## config.mk

```make
export PLATFORM = asap7
export DESIGN_NAME = apb_transfer_controller
export DESIGN_NICKNAME = d
export VERILOG_FILES = /design/src/rtl/apb_transfer_controller.sv
export SDC_FILE = /design/constraint.sdc
export NUM_CORES = 1
export LEC_CHECK = 0
export ABC_AREA = 0
export ABC_CLOCK_PERIOD_IN_PS = 410
export BUFFER_PORTS_ARGS = -buffer_cell BUFx2_ASAP7_75t_R
export CAP_MARGIN = 20
export CORE_MARGIN = 1
export CORE_UTILIZATION = 52
export CORNER = BC
export DETAILED_ROUTE_END_ITERATION = 8
export PLACE_DENSITY = 0.9
export SLEW_MARGIN = 20
export SYNTH_ARGS = -nofsm -noshare
export SYNTH_HDL_FRONTEND = slang
export SYNTH_SLANG_ARGS = --single-unit
```

## constraint.sdc

```tcl
# times in ps, capacitances in fF
create_clock -name Hclk -period 410 [get_ports Hclk]
set_clock_uncertainty 5 [all_clocks]
set_input_delay 20.5 -clock Hclk [delete_from_list [all_inputs] [get_ports Hclk]]
set_output_delay 20.5 -clock Hclk [all_outputs]
set_load 2 [all_outputs]
```

## src/rtl/apb_transfer_controller.sv

```systemverilog
// ----------------------------------------------------------------------------
// apb_transfer_controller
//
// Bridge-side sequencer between an AHB slave port and an APB bus. A transfer
// that is accepted from the AHB address phase becomes an APB SETUP phase and
// then an ACCESS phase. Writes first take one WWAIT cycle so that the AHB data
// phase can deliver Hwdata. Hreadyout holds the AHB master off until the APB
// slave completes. A slave that keeps Pready low for too long is abandoned,
// and the master gets a two-cycle ERROR response.
//
// Ports
//   Hclk, Hreset       clock, asynchronous active-high reset
//   valid              address phase carries a transfer for this bridge
//   Haddr, Hwrite      address-phase address / direction
//   tempselx           decoded one-hot slave select for Haddr
//   Hwdata             AHB write data (data phase)
//   Pready, Prdata     APB slave ready / read data
//   Pwrite, Penable,
//   Pselx, Paddr,
//   Pwdata             APB master outputs
//   Hreadyout, Hresp   AHB ready / response (1 = ERROR)
//   Hrdata             AHB read data, passed through from Prdata
// ----------------------------------------------------------------------------
module apb_transfer_controller #(
    parameter int ADDR_W  = 32,
    parameter int DATA_W  = 32,
    parameter int NSLV    = 3,
    parameter int TIMEOUT = 16
) (
    input  logic              Hclk,
    input  logic              Hreset,
    input  logic              valid,
    input  logic [ADDR_W-1:0] Haddr,
    input  logic              Hwrite,
    input  logic [NSLV-1:0]   tempselx,
    input  logic [DATA_W-1:0] Hwdata,
    input  logic              Pready,
    input  logic [DATA_W-1:0] Prdata,
    output logic              Pwrite,
    output logic              Penable,
    output logic [NSLV-1:0]   Pselx,
    output logic [ADDR_W-1:0] Paddr,
    output logic [DATA_W-1:0] Pwdata,
    output logic              Hreadyout,
    output logic              Hresp,
    output logic [DATA_W-1:0] Hrdata
);

    typedef enum logic [2:0] {
        IDLE, WWAIT, SETUP, ACCESS, ERR1, ERR2
    } state_t;

    // The counter is kept at least 1 bit wide so that TIMEOUT=0 still elaborates.
    localparam int CW      = (TIMEOUT > 0) ? $clog2(TIMEOUT + 1) : 1;
    localparam int LAST_I  = (TIMEOUT > 0) ? TIMEOUT - 1 : 0;
    localparam logic [CW-1:0] LAST = LAST_I[CW-1:0];

    state_t          state, state_nxt;
    logic [NSLV-1:0] sel_reg;
    logic [CW-1:0]   wait_cnt;
    logic            accept;
    logic            sel_ok;
    logic            timeout_hit;
    logic            psel_on;

    // A select is legal only if exactly one bit is set.
    assign sel_ok      = (tempselx != '0) && ((tempselx & (tempselx - 1'b1)) == '0);
    assign timeout_hit = (TIMEOUT != 0) && (wait_cnt == LAST);

    always_comb begin
        state_nxt = state;
        accept    = 1'b0;
        Hreadyout = 1'b1;
        Hresp     = 1'b0;
        Penable   = 1'b0;
        psel_on   = 1'b0;
        case (state)
            IDLE: begin
                accept = valid;
            end
            WWAIT: begin
                Hreadyout = 1'b0;
                state_nxt = SETUP;
            end
            SETUP: begin
                Hreadyout = 1'b0;
                psel_on   = 1'b1;
                state_nxt = ACCESS;
            end
            ACCESS: begin
                psel_on = 1'b1;
                Penable = 1'b1;
                if (Pready) begin
                    // Completion also opens the next address phase, which gives
                    // back-to-back transfers without an IDLE cycle.
                    Hreadyout = 1'b1;
                    accept    = valid;
                    state_nxt = IDLE;
                end else begin
                    Hreadyout = 1'b0;
                    if (timeout_hit)
                        state_nxt = ERR1;
                end
            end
            ERR1: begin
                Hreadyout = 1'b0;
                Hresp     = 1'b1;
                state_nxt = ERR2;
            end
            ERR2: begin
                // The master sees ERROR with Hreadyout high here, so the address
                // phase in this cycle is dropped.
                Hresp     = 1'b1;
                state_nxt = IDLE;
            end
            default: state_nxt = IDLE;
        endcase
        if (accept)
            state_nxt = !sel_ok ? ERR1 : (Hwrite ? WWAIT : SETUP);
    end

    assign Pselx  = psel_on ? sel_reg : '0;
    assign Hrdata = Prdata;

    always_ff @(posedge Hclk or posedge Hreset) begin
        if (Hreset) begin
            state    <= IDLE;
            sel_reg  <= '0;
            Paddr    <= '0;
            Pwrite   <= 1'b0;
            Pwdata   <= '0;
            wait_cnt <= '0;
        end else begin
            state <= state_nxt;
            if (accept) begin
                Paddr   <= Haddr;
                Pwrite  <= Hwrite;
                sel_reg <= tempselx;
            end
            if (state == WWAIT)
                Pwdata <= Hwdata;
            if (state == SETUP)
                wait_cnt <= '0;
            else if (state == ACCESS && !Pready)
                wait_cnt <= wait_cnt + 1'b1;
        end
    end

endmodule
```

Word level (Yosys, flattened, before mapping) --
Cells that the tools add are included.
Word-level totals: register bits after elaboration 76, bits of input ports 104, output and inout bits 103, logic and storage cells 44
Operators by class: add/subtract/negate cells 2, equal/unequal tests 8, multiplexer cells 16, bitwise gates (word level) 1, reduce and logical (&&, ||, !) cells 11
Operators by type and width (count):
- 3-bit 2-to-1 mux | 5
- 3-bit one-hot mux with 5 select lines | 1
- 5-bit 2-to-1 mux | 2
- 3-bit by 2-bit equality test with 1-bit output, second input constant | 2
- 3-bit equality test, second input constant | 2
- 3-bit zero test | 2
- 5-bit by 1-bit adder with 5-bit output, second input constant | 1
- 5-bit by 4-bit equality test with 1-bit output, second input constant | 1
- 1-bit 2-to-1 mux | 5
- 4-bit inequality test, second input constant | 1
- 1-bit one-hot mux with 2 select lines | 2
- 2-bit OR reduction | 2
- 3-bit bitwise AND | 1
- 3-bit by 1-bit equality test with 1-bit output, second input constant | 1
- 3-bit nonzero test | 1
- 3-bit OR reduction | 1
- 3-bit by 1-bit subtractor with 3-bit output, second input constant | 1
- 1-bit logical AND | 2
- 2-bit 2-to-1 mux | 1
- 2-bit inequality test, second input constant | 1
- 2-bit AND reduction | 1
- 2-bit nonzero test | 1
- 1-bit zero test | 1

Longest topological paths before layout --
Gate-level depths: netlist of run 1.
depth in word-level cells 6, mapped depth 7, gate-level depth less buffers 4

Worst setup path before layout of run 1 --
No wires, ideal clock.
path type reg2reg, start register state[0], end register Paddr[0], library setup time 14.7 ps, arrival 153.9 ps, data required time 390.3 ps, setup slack 236.5 ps, cell stages (with the launch flop) 8, clock period less this slack 173.5 ps, path through DFFASRHQNx1 > BUFx3 > NOR2x1 > AO21x2 > BUFx6f > BUFx6f > AO21x1 > OA21x2
On the way: longest elaborated chain between the ends 2, elaborated cells between the ends (all ways) 3
Ends and longest elaborated chain:
- start: declaration | line 58 | state_t state, state_nxt;
- start signal: assignment | line 134 | state <= state_nxt;
- 3-bit by 2-bit equality test with 1-bit output or 3-bit zero test (tied branches) | line 77 | case (state)
- 1-bit one-hot mux with 2 select lines * | line 77
- end signal: assignment | line 136 | Paddr <= Haddr;
- end: declaration | line 42 | output logic [ADDR_W-1:0] Paddr,
Mark *: on every way between the ends. The rest lies on a longest branch, timed or not. A chain may end at the register's enable or synchronous reset.

Worst setup path after layout of run 1 --
start register state[1], end register Paddr[8]
Same word-level chain as after synthesis.

==> flow_metrics.env, run 1 <==
export IMPL_run_status="completed"
export IMPL_relSlewSlack=0.6203
export IMPL_synth_top_cells_by_count="INVx1, DFFASRHQNx1, OA21x2"
export IMPL_yosysTopAreaCell="DFFASRHQNx1"
export IMPL_finalCriticalPeriod_ps=287.0
export IMPL_rr_endpoint="Paddr[8]$_DFFE_PP0P_"
export IMPL_synth_top_flop_cell="DFFASRHQNx1"
export IMPL_vias=4750
export IMPL_pwr_share_clk=0.091
export IMPL_synth_area_leaders="DFFASRHQNx1, OA21x2, INVx1"
export IMPL_seq_area_frac_synth=0.5254
export IMPL_maxSlewViolCount=0
export IMPL_grt_pass1_wl_um=2184
export IMPL_first_global_vias=4577
export IMPL_m2Wirelength_um=419
export IMPL_num_rows=37
export IMPL_crit_chain="AND2x4 > AO21x2 > NAND2x2 > OA21x2"
export IMPL_layout_nets=815
export IMPL_swShare=0.3769
export IMPL_hold_viol=0
export IMPL_dr_max_layer_used="M6"
export IMPL_drt_iter0_drc=108
export IMPL_cts_sinks=76
export IMPL_power_density_nw_per_um2=20110
export IMPL_die_w_um=12.27
export IMPL_place_ws_ps=141.8
export IMPL_hpwl_um=859.2
export IMPL_setup_viol=0
export IMPL_io_buffers=142
export IMPL_ios=207
export IMPL_clk_pin_slew_ps=27
export IMPL_cts_buffers=9
export IMPL_max_freq_mhz=3484
export IMPL_gp_congestion=0.5590
export IMPL_antenna_left=0
export IMPL_syn_cell_area_um2=54.84
export IMPL_start_util=0.5378
export IMPL_hold_class="input port to register"
export IMPL_finalCritPeriodShare=0.7001
export IMPL_cts_tree="done"
export IMPL_avgSynthCellArea_um2=0.1395
export IMPL_synth_top_area_share=0.5254
export IMPL_ff2ff_setup_slack_ps=123
export IMPL_die_area_um2=150.5
export IMPL_critPathArrivalTime_ps=315
export IMPL_hold_depth=4
export IMPL_clk_latency_ps=46
export IMPL_worstSetupEndpointType="register"
export IMPL_hp_start="Hwdata[20]"
export IMPL_rsz0062_at_grt="false"
export IMPL_cts_buffer_depth=2
export IMPL_wl_m4_um=196
export IMPL_r2r_start="state[1]$_DFFE_PP0P_"
export IMPL_track_usage=0.1122
export IMPL_reg2reg_depth=4
export IMPL_synth_async_sr_flop_share=1.000
export IMPL_worst_slew_pin_slew_ps=121.5
export IMPL_worst_path_max_fanout=38
export IMPL_cp_required_ps=438
export IMPL_start_kind="register"
export IMPL_min_to="Pwdata[20]$_DFFE_PP0P_"
export IMPL_switchingPower_w=0.0005928
export IMPL_core_area_um2=102.0
export IMPL_syn2layout_area_growth_pct=42.62
export IMPL_synth_most_common_cell="INVx1"
export IMPL_critPathMaxStageDelay_ps=72
export IMPL_power_frac_seq=0.372
export IMPL_internal_power_w=0.0009801
export IMPL_leakage_nw=36.92
export IMPL_final_setup_tns_ps=0
export IMPL_overflow=0
export IMPL_m3WireLength_um=713
export IMPL_critPathSlowestCell="DFFASRHQNx1"
export IMPL_die_h_um=12.27
export IMPL_route_detailed_drc=0
export IMPL_biggestRegsByFlops="Paddr (32), Pwdata (32), wait_cnt (5)"
export IMPL_synth_seq_cells=76
export IMPL_layout_drive_gt1_share=0.5386
export IMPL_grt_max_degree=77
export IMPL_synth_cell_types=29
export IMPL_via_per_inst=6.036
export IMPL_syn_instance_count=393
export IMPL_setup_ws_ps=123.0
export IMPL_diodes=0
export IMPL_avgRoutedWirePerCell_um=1.789
export IMPL_peakVddDrop_mv=8.069
export IMPL_cap_violations=0
export IMPL_htree_num_levels=3
export IMPL_synth_warnings=1
export IMPL_path_class="register to register"
export IMPL_dr_pass1_iters=4
export IMPL_final_util=0.7671
export IMPL_clockRootBuffer="BUFx2"
export IMPL_combPwrFrac=0.537
export IMPL_wirelength_um=1408
metal layers:
metal / vias to the layer above / track usage
M1: 1768 / -
M2: 2425 / 0.2242
M3: 426 / 0.2393
M4: 119 / 0.04334
M5: 12 / 0.04233
M6: 0 / 0.002097
M7: - / 0
final cells by class:
type                            count  area [µm²]
Sequential cell                    76       28.81
Fill cell                         435       23.75
Timing Repair Buffer              285       21.35
Multi-Input combinational cell    183       17.92
Inverter                           80       3.543
Tie cell                           76       3.324
Tap cell                           74       2.158
Clock buffer                       11      0.9623
Clock inverter                      2      0.1458
critical path, delay by kind of cell (launching register included):
kind | cells | cell delay [ps]
AOI/OAI and AO/OA | 2 | 83
DFF | 1 | 72
and+or+nand+nor | 2 | 94
cells by family after synthesis:
| logic type | count (synthesis) | share of synthesized area |
|---|---|---|
| other | 1 | 0.0007977 |
| and+or+nand+nor | 56 | 0.09359 |
| AOI/OAI and AO/OA | 126 | 0.2300 |
| buffers and inverters | 133 | 0.1473 |
| DFF | 76 | 0.5254 |
| xor gates and xnor gates | 1 | 0.002925 |
placed cells by master (no fill, tap or decap), types with 2 or more instances in the layout:
master,synthesis,layout
AND2x2,3,3
AND3x1,6,6
AND4x1,2,2
AO21x1,39,39
AO221x1,2,2
AO32x1,2,2
AOI21x1,3,3
BUFx16f,0,2
BUFx2,40,292
DFFASRHQNx1,76,76
INVx1,79,78
INVx3,1,3
NAND2x1,34,34
NOR2x1,2,2
OA211x2,4,4
OA21x2,71,71
OAI21x1,2,2
OR3x1,3,2
OR4x1,2,2
OR5x1,2,2
TIEHIx1,1,76
worst max-delay path by stage:
stage	from	depth (start not counted)	to
3_3_place_gp	state[1]$_DFFE_PP0P_	4	Paddr[26]$_DFFE_PP0P_
5_1_grt	state[0]$_DFFE_PP0P_	4	Paddr[19]$_DFFE_PP0P_
3_5_place_dp	state[1]$_DFFE_PP0P_	4	Paddr[24]$_DFFE_PP0P_
4_1_cts	state[1]$_DFFE_PP0P_	4	Paddr[26]$_DFFE_PP0P_
6_report	state[1]$_DFFE_PP0P_	4	Paddr[8]$_DFFE_PP0P_
2_1_floorplan	state[0]$_DFFE_PP0P_	7	Paddr[0]$_DFFE_PP0P_
timing repair:
| action | in CTS | in global routing |
|---|---|---|
| resized for setup | 0 | 0 |
| hold buffers | 130 | 10 |
| setup buffers | 0 | 0 |
| hold endpoints to repair | 73 | 28 |
power by group through the flow:
stage          combinational (W)  sequential (W)  clock [W]
3_3_place_gp            0.000787        0.000590          0
2_1_floorplan           0.000669        0.000573          0
3_5_place_dp            0.000799        0.000594          0
5_1_grt                 0.000879        0.000592   0.000152
4_1_cts                 0.000828        0.000584   0.000143
6_report                0.000845        0.000585   0.000143
stage by stage:
stage / cell area, µm² / power, W / hold WS, ps / std cells
after floorplan: 58.12 / 0.001242 / 20.38 / 468
after global placement: 66.25 / 0.001377 / 31.84 / 632
after detailed placement: 66.25 / 0.001393 / 31.98 / 632
after CTS: 76.84 / 0.001556 / -15.98 / 775
after global routing: 78.21 / 0.001624 / -0.001832 / 787
final: 78.21 / 0.001573 / 4.738 / 787
No activity file was read; power rests on OpenSTA's default activity.
==> run 2, diff against run 1 <==
Settings changed: ABC_CLOCK_PERIOD_IN_PS 410 to 260, CORE_UTILIZATION 52 to 44, PLACE_DENSITY 0.9 to 0.82.
Clock period 410 ps to 260 ps, I/O delays scaled along.
==> run 2 against run 1 <==
  * Flip-flop and latch count is the same
  * Combinational power grew 93%
  * Sequential power grew 56%
  * Via count grew 5.9%
  * Sequential share of layout area shrank 2.5 points
  * Wire length grew 1.3%
  * Critical path type unchanged
  * Core utilization shrank 8.6 points
  * Hold slack lost 4.7 ps
  * Cell area grew 7.3%
  * Global-route usage shrank 1.8 points
  * Setup slack lost 96 ps
==> flow_metrics.env, run 2 (same netlist as run 1, synthesis figures left out) <==
export IMPL_antenna_left=0
export IMPL_ff2ff_setup_slack_ps=27
export IMPL_critPathSlowestCell="DFFASRHQNx1"
export IMPL_leakage_nw=40.75
export IMPL_vias=5028
export IMPL_peakVddDrop_mv=17.56
export IMPL_die_area_um2=173.3
export IMPL_dr_pass1_iters=4
export IMPL_start_util=0.4453
export IMPL_reg2reg_depth=5
export IMPL_gp_congestion=0.5646
export IMPL_rsz0062_at_grt="false"
export IMPL_relSlewSlack=0.6695
export IMPL_syn2layout_area_growth_pct=52.99
export IMPL_finalCritPeriodShare=0.8966
export IMPL_diodes=0
export IMPL_cts_buffers=9
export IMPL_finalCriticalPeriod_ps=233.1
export IMPL_maxSlewViolCount=0
export IMPL_setup_viol=0
export IMPL_rr_endpoint="Paddr[7]$_DFFE_PP0P_"
export IMPL_route_detailed_drc=0
export IMPL_via_per_inst=5.779
export IMPL_m3_usage=0.1882
export IMPL_first_global_vias=4552
export IMPL_max_freq_mhz=4290
export IMPL_die_w_um=13.16
export IMPL_path_class="register to register"
export IMPL_core_area_um2=123.1
export IMPL_cp_required_ps=288
export IMPL_combPwrFrac=0.576
export IMPL_switchingPower_w=0.001010
export IMPL_die_h_um=13.16
export IMPL_worst_slew_pin_slew_ps=105.8
export IMPL_hpwl_um=872.9
export IMPL_clk_pin_slew_ps=18
export IMPL_grt_pass1_wl_um=2126
export IMPL_stdcell_count=870
export IMPL_cts_sinks=76
export IMPL_cts_tree="done"
export IMPL_io_buffers=142
export IMPL_clockRootBuffer="BUFx4"
export IMPL_grt_busiest_layer="M2"
export IMPL_final_setup_tns_ps=0
export IMPL_drt_iter0_drc=95
export IMPL_cts_buffer_depth=2
export IMPL_cts_hold_buffers=135
export IMPL_avgRoutedWirePerCell_um=1.640
export IMPL_pwr_share_clk=0.101
export IMPL_n_fill_cell=591
export IMPL_hold_viol=0
export IMPL_start_kind="register"
export IMPL_track_usage=0.09386
export IMPL_use_m2=0.2005
export IMPL_swShare=0.3570
export IMPL_worst_path_max_fanout=36
export IMPL_clk_latency_ps=47
export IMPL_layout_commonest_cell="BUFx2"
export IMPL_cp_num_buf_inv=1
export IMPL_cts_repair_resized=0
export IMPL_grt_max_degree=48
export IMPL_r2r_start="state[1]$_DFFE_PP0P_"
export IMPL_post_place_cells=646
export IMPL_critPathArrivalTime_ps=261
export IMPL_layout_drive_gt1_share=0.5825
export IMPL_grtUsagem4=0.03929
export IMPL_crit_chain="AND2x4 > AO21x2 > NAND2x2 > OA21x2 > BUFx2"
export IMPL_final_cell_mix="BUFx2, INVx1, DFFASRHQNx1, TIEHIx1, OA21x2"
export IMPL_power_frac_seq=0.323
export IMPL_postCtsSetupRepairBufs=0
export IMPL_num_rows=41
export IMPL_run_status="completed"
export IMPL_layout_nets=887
export IMPL_critPathMaxStageDelay_ps=70
export IMPL_wirelength_um=1427
export IMPL_hold_class="input port to async pin"
export IMPL_ios=207
export IMPL_internal_power_w=0.001818
export IMPL_biggestRegsByFlops="Paddr (32), Pwdata (32), wait_cnt (5)"
export IMPL_overflow=0
export IMPL_worstSetupEndpointType="register"
export IMPL_cap_violations=0
export IMPL_crit_family="flip-flops"
export IMPL_htree_num_levels=3
export IMPL_power_density_nw_per_um2=33710
export IMPL_timing_hold_ws_ps=0.0001388
-- run 2: changes by cell type in the layout (fill, tap and decap cells not counted), sizes merged --
cell / change
BUF: +74
INV: +1
-- run 2: per-stage QoR --
step                      utilization  cell area [µm²]  worst slack, ps  power, W
after floorplan                     -            58.12            86.47  0.001958
after global placement         0.5446            67.07            52.48  0.002194
after detailed placement       0.5446            67.07            47.32  0.002215
after CTS                      0.6381            78.57            36.28  0.002700
after global routing           0.6813            83.89            22.17  0.002926
final                          0.6813            83.89            26.89  0.002828
-- run 2: power by group through the flow --
stage	combinational (W)	sequential, W	clock (W)
2_1_floorplan	0.00106	0.000903	0
3_3_place_gp	0.00128	0.000919	0
3_5_place_dp	0.00129	0.000923	0
4_1_cts	0.00150	0.000910	0.000290
5_1_grt	0.00170	0.000925	0.000302
6_report	0.00163	0.000913	0.000286
-- run 2: layer usage --
layer / vias to the layer above / wire length (µm)
M7: - / 0
M6: 0 / 0
M5: 6 / 69
M4: 119 / 175
M3: 414 / 713
M2: 2574 / 468
M1: 1915 / -
-- run 2: final cells by class --
class | instances | area (µm²) | share of cell area
repair buffers | 357 | 26.24 | 0.3128
clock inverters | 3 | 0.2479 | 0.002954
multi-input cells | 183 | 17.92 | 0.2136
clock buffers | 13 | 1.414 | 0.01686
tie cells | 76 | 3.324 | 0.03962
well taps | 82 | 2.391 | 0.02850
inverters | 80 | 3.543 | 0.04223
flip-flops and latches | 76 | 28.81 | 0.3434
-- run 2: worst max path at each step --
stage                    startpoint                     to  depth (start not counted)
2_1_floorplan  state[0]$_DFFE_PP0P_  Paddr[10]$_DFFE_PP0P_                          7
3_3_place_gp   state[1]$_DFFE_PP0P_   state[1]$_DFFE_PP0P_                          5
3_5_place_dp   state[1]$_DFFE_PP0P_   state[0]$_DFFE_PP0P_                          5
4_1_cts        state[1]$_DFFE_PP0P_  Paddr[12]$_DFFE_PP0P_                          5
5_1_grt        state[1]$_DFFE_PP0P_  Paddr[10]$_DFFE_PP0P_                          5
6_report       state[1]$_DFFE_PP0P_   Paddr[7]$_DFFE_PP0P_                          5
-- run 2: worst register-to-register path, stage delays in order, from the launching register on --
cell         delay, ps
DFFASRHQNx1         70
AND2x4              27
AO21x2              22
NAND2x2             43
OA21x2              40
BUFx2               13
==> run 3, diff against run 2 <==
Settings changed: ABC_CLOCK_PERIOD_IN_PS 260 to 255, CORE_UTILIZATION 44 to 48, PLACE_DENSITY 0.82 to 0.85, SETUP_SLACK_MARGIN set to 2.0.
Clock period 260 ps to 255 ps, I/O delays scaled along.
==> run 3 against run 2 <==
  * Power increased by 4.9%
  * Cell area up 0.40%
  * Core utilization increased by 7.1 points
  * Sequential power is 2.3% higher
  * Die area decreased by 7.1%
  * Flip-flop and latch count is the same
  * First-iteration DRC count is the same
  * Via count grew 1.6%
  * Clock-buffer cell count grew 2
  * Global-route usage rose by 0.89 points
  * Hold slack better by 3.3 ps
  * Largest cell class unchanged
==> flow_metrics.env, run 3 (same netlist as run 1, synthesis figures left out) <==
export IMPL_timing_hold_ws_ps=3.330
export IMPL_overflow=0
export IMPL_start_kind="register"
export IMPL_finalCritPeriodShare=0.9078
export IMPL_ff2ff_setup_slack_ps=24
export IMPL_antenna_left=0
export IMPL_cp_required_ps=283
export IMPL_switchingPower_w=0.001035
export IMPL_clk_pin_slew_ps=19
export IMPL_cts_sinks=76
export IMPL_worstSetupEndpointType="register"
export IMPL_ios=207
export IMPL_route_detailed_drc=0
export IMPL_final_setup_tns_ps=0
export IMPL_cts_buffer_depth=2
export IMPL_gp_congestion=0.5700
export IMPL_finalCriticalPeriod_ps=231.5
export IMPL_peakVddDrop_mv=16.04
export IMPL_relSlewSlack=0.5539
export IMPL_grt_max_degree=44
export IMPL_avgRoutedWirePerCell_um=1.728
export IMPL_clockRootBuffer="BUFx4"
export IMPL_hold_class="input port to async pin"
export IMPL_hpwl_um=892.5
export IMPL_critPathArrivalTime_ps=260
export IMPL_path_class="register to register"
export IMPL_internal_power_w=0.001932
export IMPL_cts_buffers=9
export IMPL_cap_violations=0
export IMPL_drt_iter0_drc=95
export IMPL_core_area_um2=112.0
export IMPL_design_area_um2=84.23
export IMPL_pwr_share_clk=0.125
export IMPL_postPlaceCellArea_um2=67.10
export IMPL_wirelength_um=1493
export IMPL_die_h_um=12.69
export IMPL_cts_tree="done"
export IMPL_postCtsSetupRepairBufs=0
export IMPL_maxSlewViolCount=0
export IMPL_run_status="completed"
export IMPL_start_util=0.4895
export IMPL_vias=5107
export IMPL_grt_pass1_wl_um=2169
export IMPL_io_buffers=142
export IMPL_syn2layout_area_growth_pct=53.60
export IMPL_final_cell_mix="BUFx2, INVx1, DFFASRHQNx1, TIEHIx1, OA21x2"
export IMPL_layout_commonest_cell="BUFx2"
export IMPL_power_density_nw_per_um2=35230
export IMPL_leakage_nw=41.46
export IMPL_die_w_um=12.69
export IMPL_layout_drive_gt1_share=0.5814
export IMPL_die_area_um2=161.0
export IMPL_worst_path_max_fanout=36
export IMPL_hold_viol=0
export IMPL_via_per_inst=5.911
export IMPL_cts_repair_resized=0
export IMPL_biggestRegsByFlops="Paddr (32), Pwdata (32), wait_cnt (5)"
export IMPL_setup_viol=0
export IMPL_combPwrFrac=0.561
export IMPL_num_rows=39
export IMPL_rsz0062_at_grt="false"
export IMPL_swShare=0.3488
export IMPL_worst_slew_pin_slew_ps=142.7
export IMPL_htree_num_levels=3
export IMPL_diodes=0
export IMPL_dr_pass1_iters=4
export IMPL_max_freq_mhz=4320
export IMPL_first_global_vias=4623
export IMPL_layout_nets=885
export IMPL_track_usage=0.1027
export IMPL_clk_latency_ps=47
export IMPL_power_frac_seq=0.315
## run 3: cell types whose count changed in the layout (fill, tap and decap cells not counted)
cell / before / now
INVx5: 1 / 0
INVx3: 3 / 1
INVx4: 0 / 1
BUFx12: 0 / 4
BUFx8: 2 / 1
BUFx2: 352 / 348
BUFx6f: 2 / 3
## run 3: worst paths after layout
path / startpoint / end / depth (start not counted)
worst min register to register: wait_cnt[3]$_DFFE_PP0P_ / wait_cnt[3]$_DFFE_PP0P_ / 1
worst max register to register: state[1]$_DFFE_PP0P_ / Paddr[8]$_DFFE_PP0P_ / 5
min in group Hclk: tempselx[0] / sel_reg[0]$_DFFE_PP0P_ / 4
max in group asynchronous: Hreset / Paddr[20]$_DFFE_PP0P_ / 4
worst max-delay path: state[1]$_DFFE_PP0P_ / Paddr[8]$_DFFE_PP0P_ / 5
worst min-delay path: Hreset / Pwdata[23]$_DFFE_PP0P_ / 3
## run 3: cell type report
class	instances	area, µm²
clock buffers	15	2.100
clock inverters	1	0.08748
fillers	502	27.79
inverters	80	3.543
multi-input cells	183	17.92
flip-flops and latches	76	28.81
well taps	78	2.274
tie cells	76	3.324
repair buffers	355	26.17
## run 3: power by group through the flow
stage                     registers, W  logic, W  clock network [W]
after detailed placement      0.000944   0.00132                  0
after floorplan               0.000921   0.00108                  0
after CTS                     0.000931   0.00154           0.000371
after global routing          0.000944   0.00173           0.000387
final                         0.000934   0.00166           0.000370
after global placement        0.000938   0.00130                  0
## run 3: what timing repair did
item	in CTS	in global routing
hold buffers	135	70
setup endpoints to repair	0	0
hold endpoints to repair	115	70
## run 3: worst max-delay path, cell delays in order, from the launching register on
cell and delay (ps):
DFFASRHQNx1 70, AND2x4 27, AO21x2 22, NAND2x2 43
OA21x2 28, BUFx2 13
## run 3: stage by stage
stage	setup slack, ps	instances	util	power, W
floorplan	81.47	468	-	0.001996
global placement	47.44	643	0.5990	0.002241
detailed placement	42.23	643	0.5990	0.002265
CTS	29.69	794	0.7064	0.002838
global route	17.63	864	0.7519	0.003061
finish	23.51	864	0.7519	0.002967
## run 3: layer usage
| layer | global-route usage | vias to the layer above | wire length [µm] |
|---|---|---|---|
| M1 | - | 1911 | - |
| M7 | 0 | - | 0 |
| M3 | 0.2144 | 414 | 775 |
| M4 | 0.04319 | 139 | 189 |
| M6 | 0.001933 | 0 | 1 |
| M5 | 0.03574 | 8 | 69 |
| M2 | 0.2093 | 2635 | 457 |
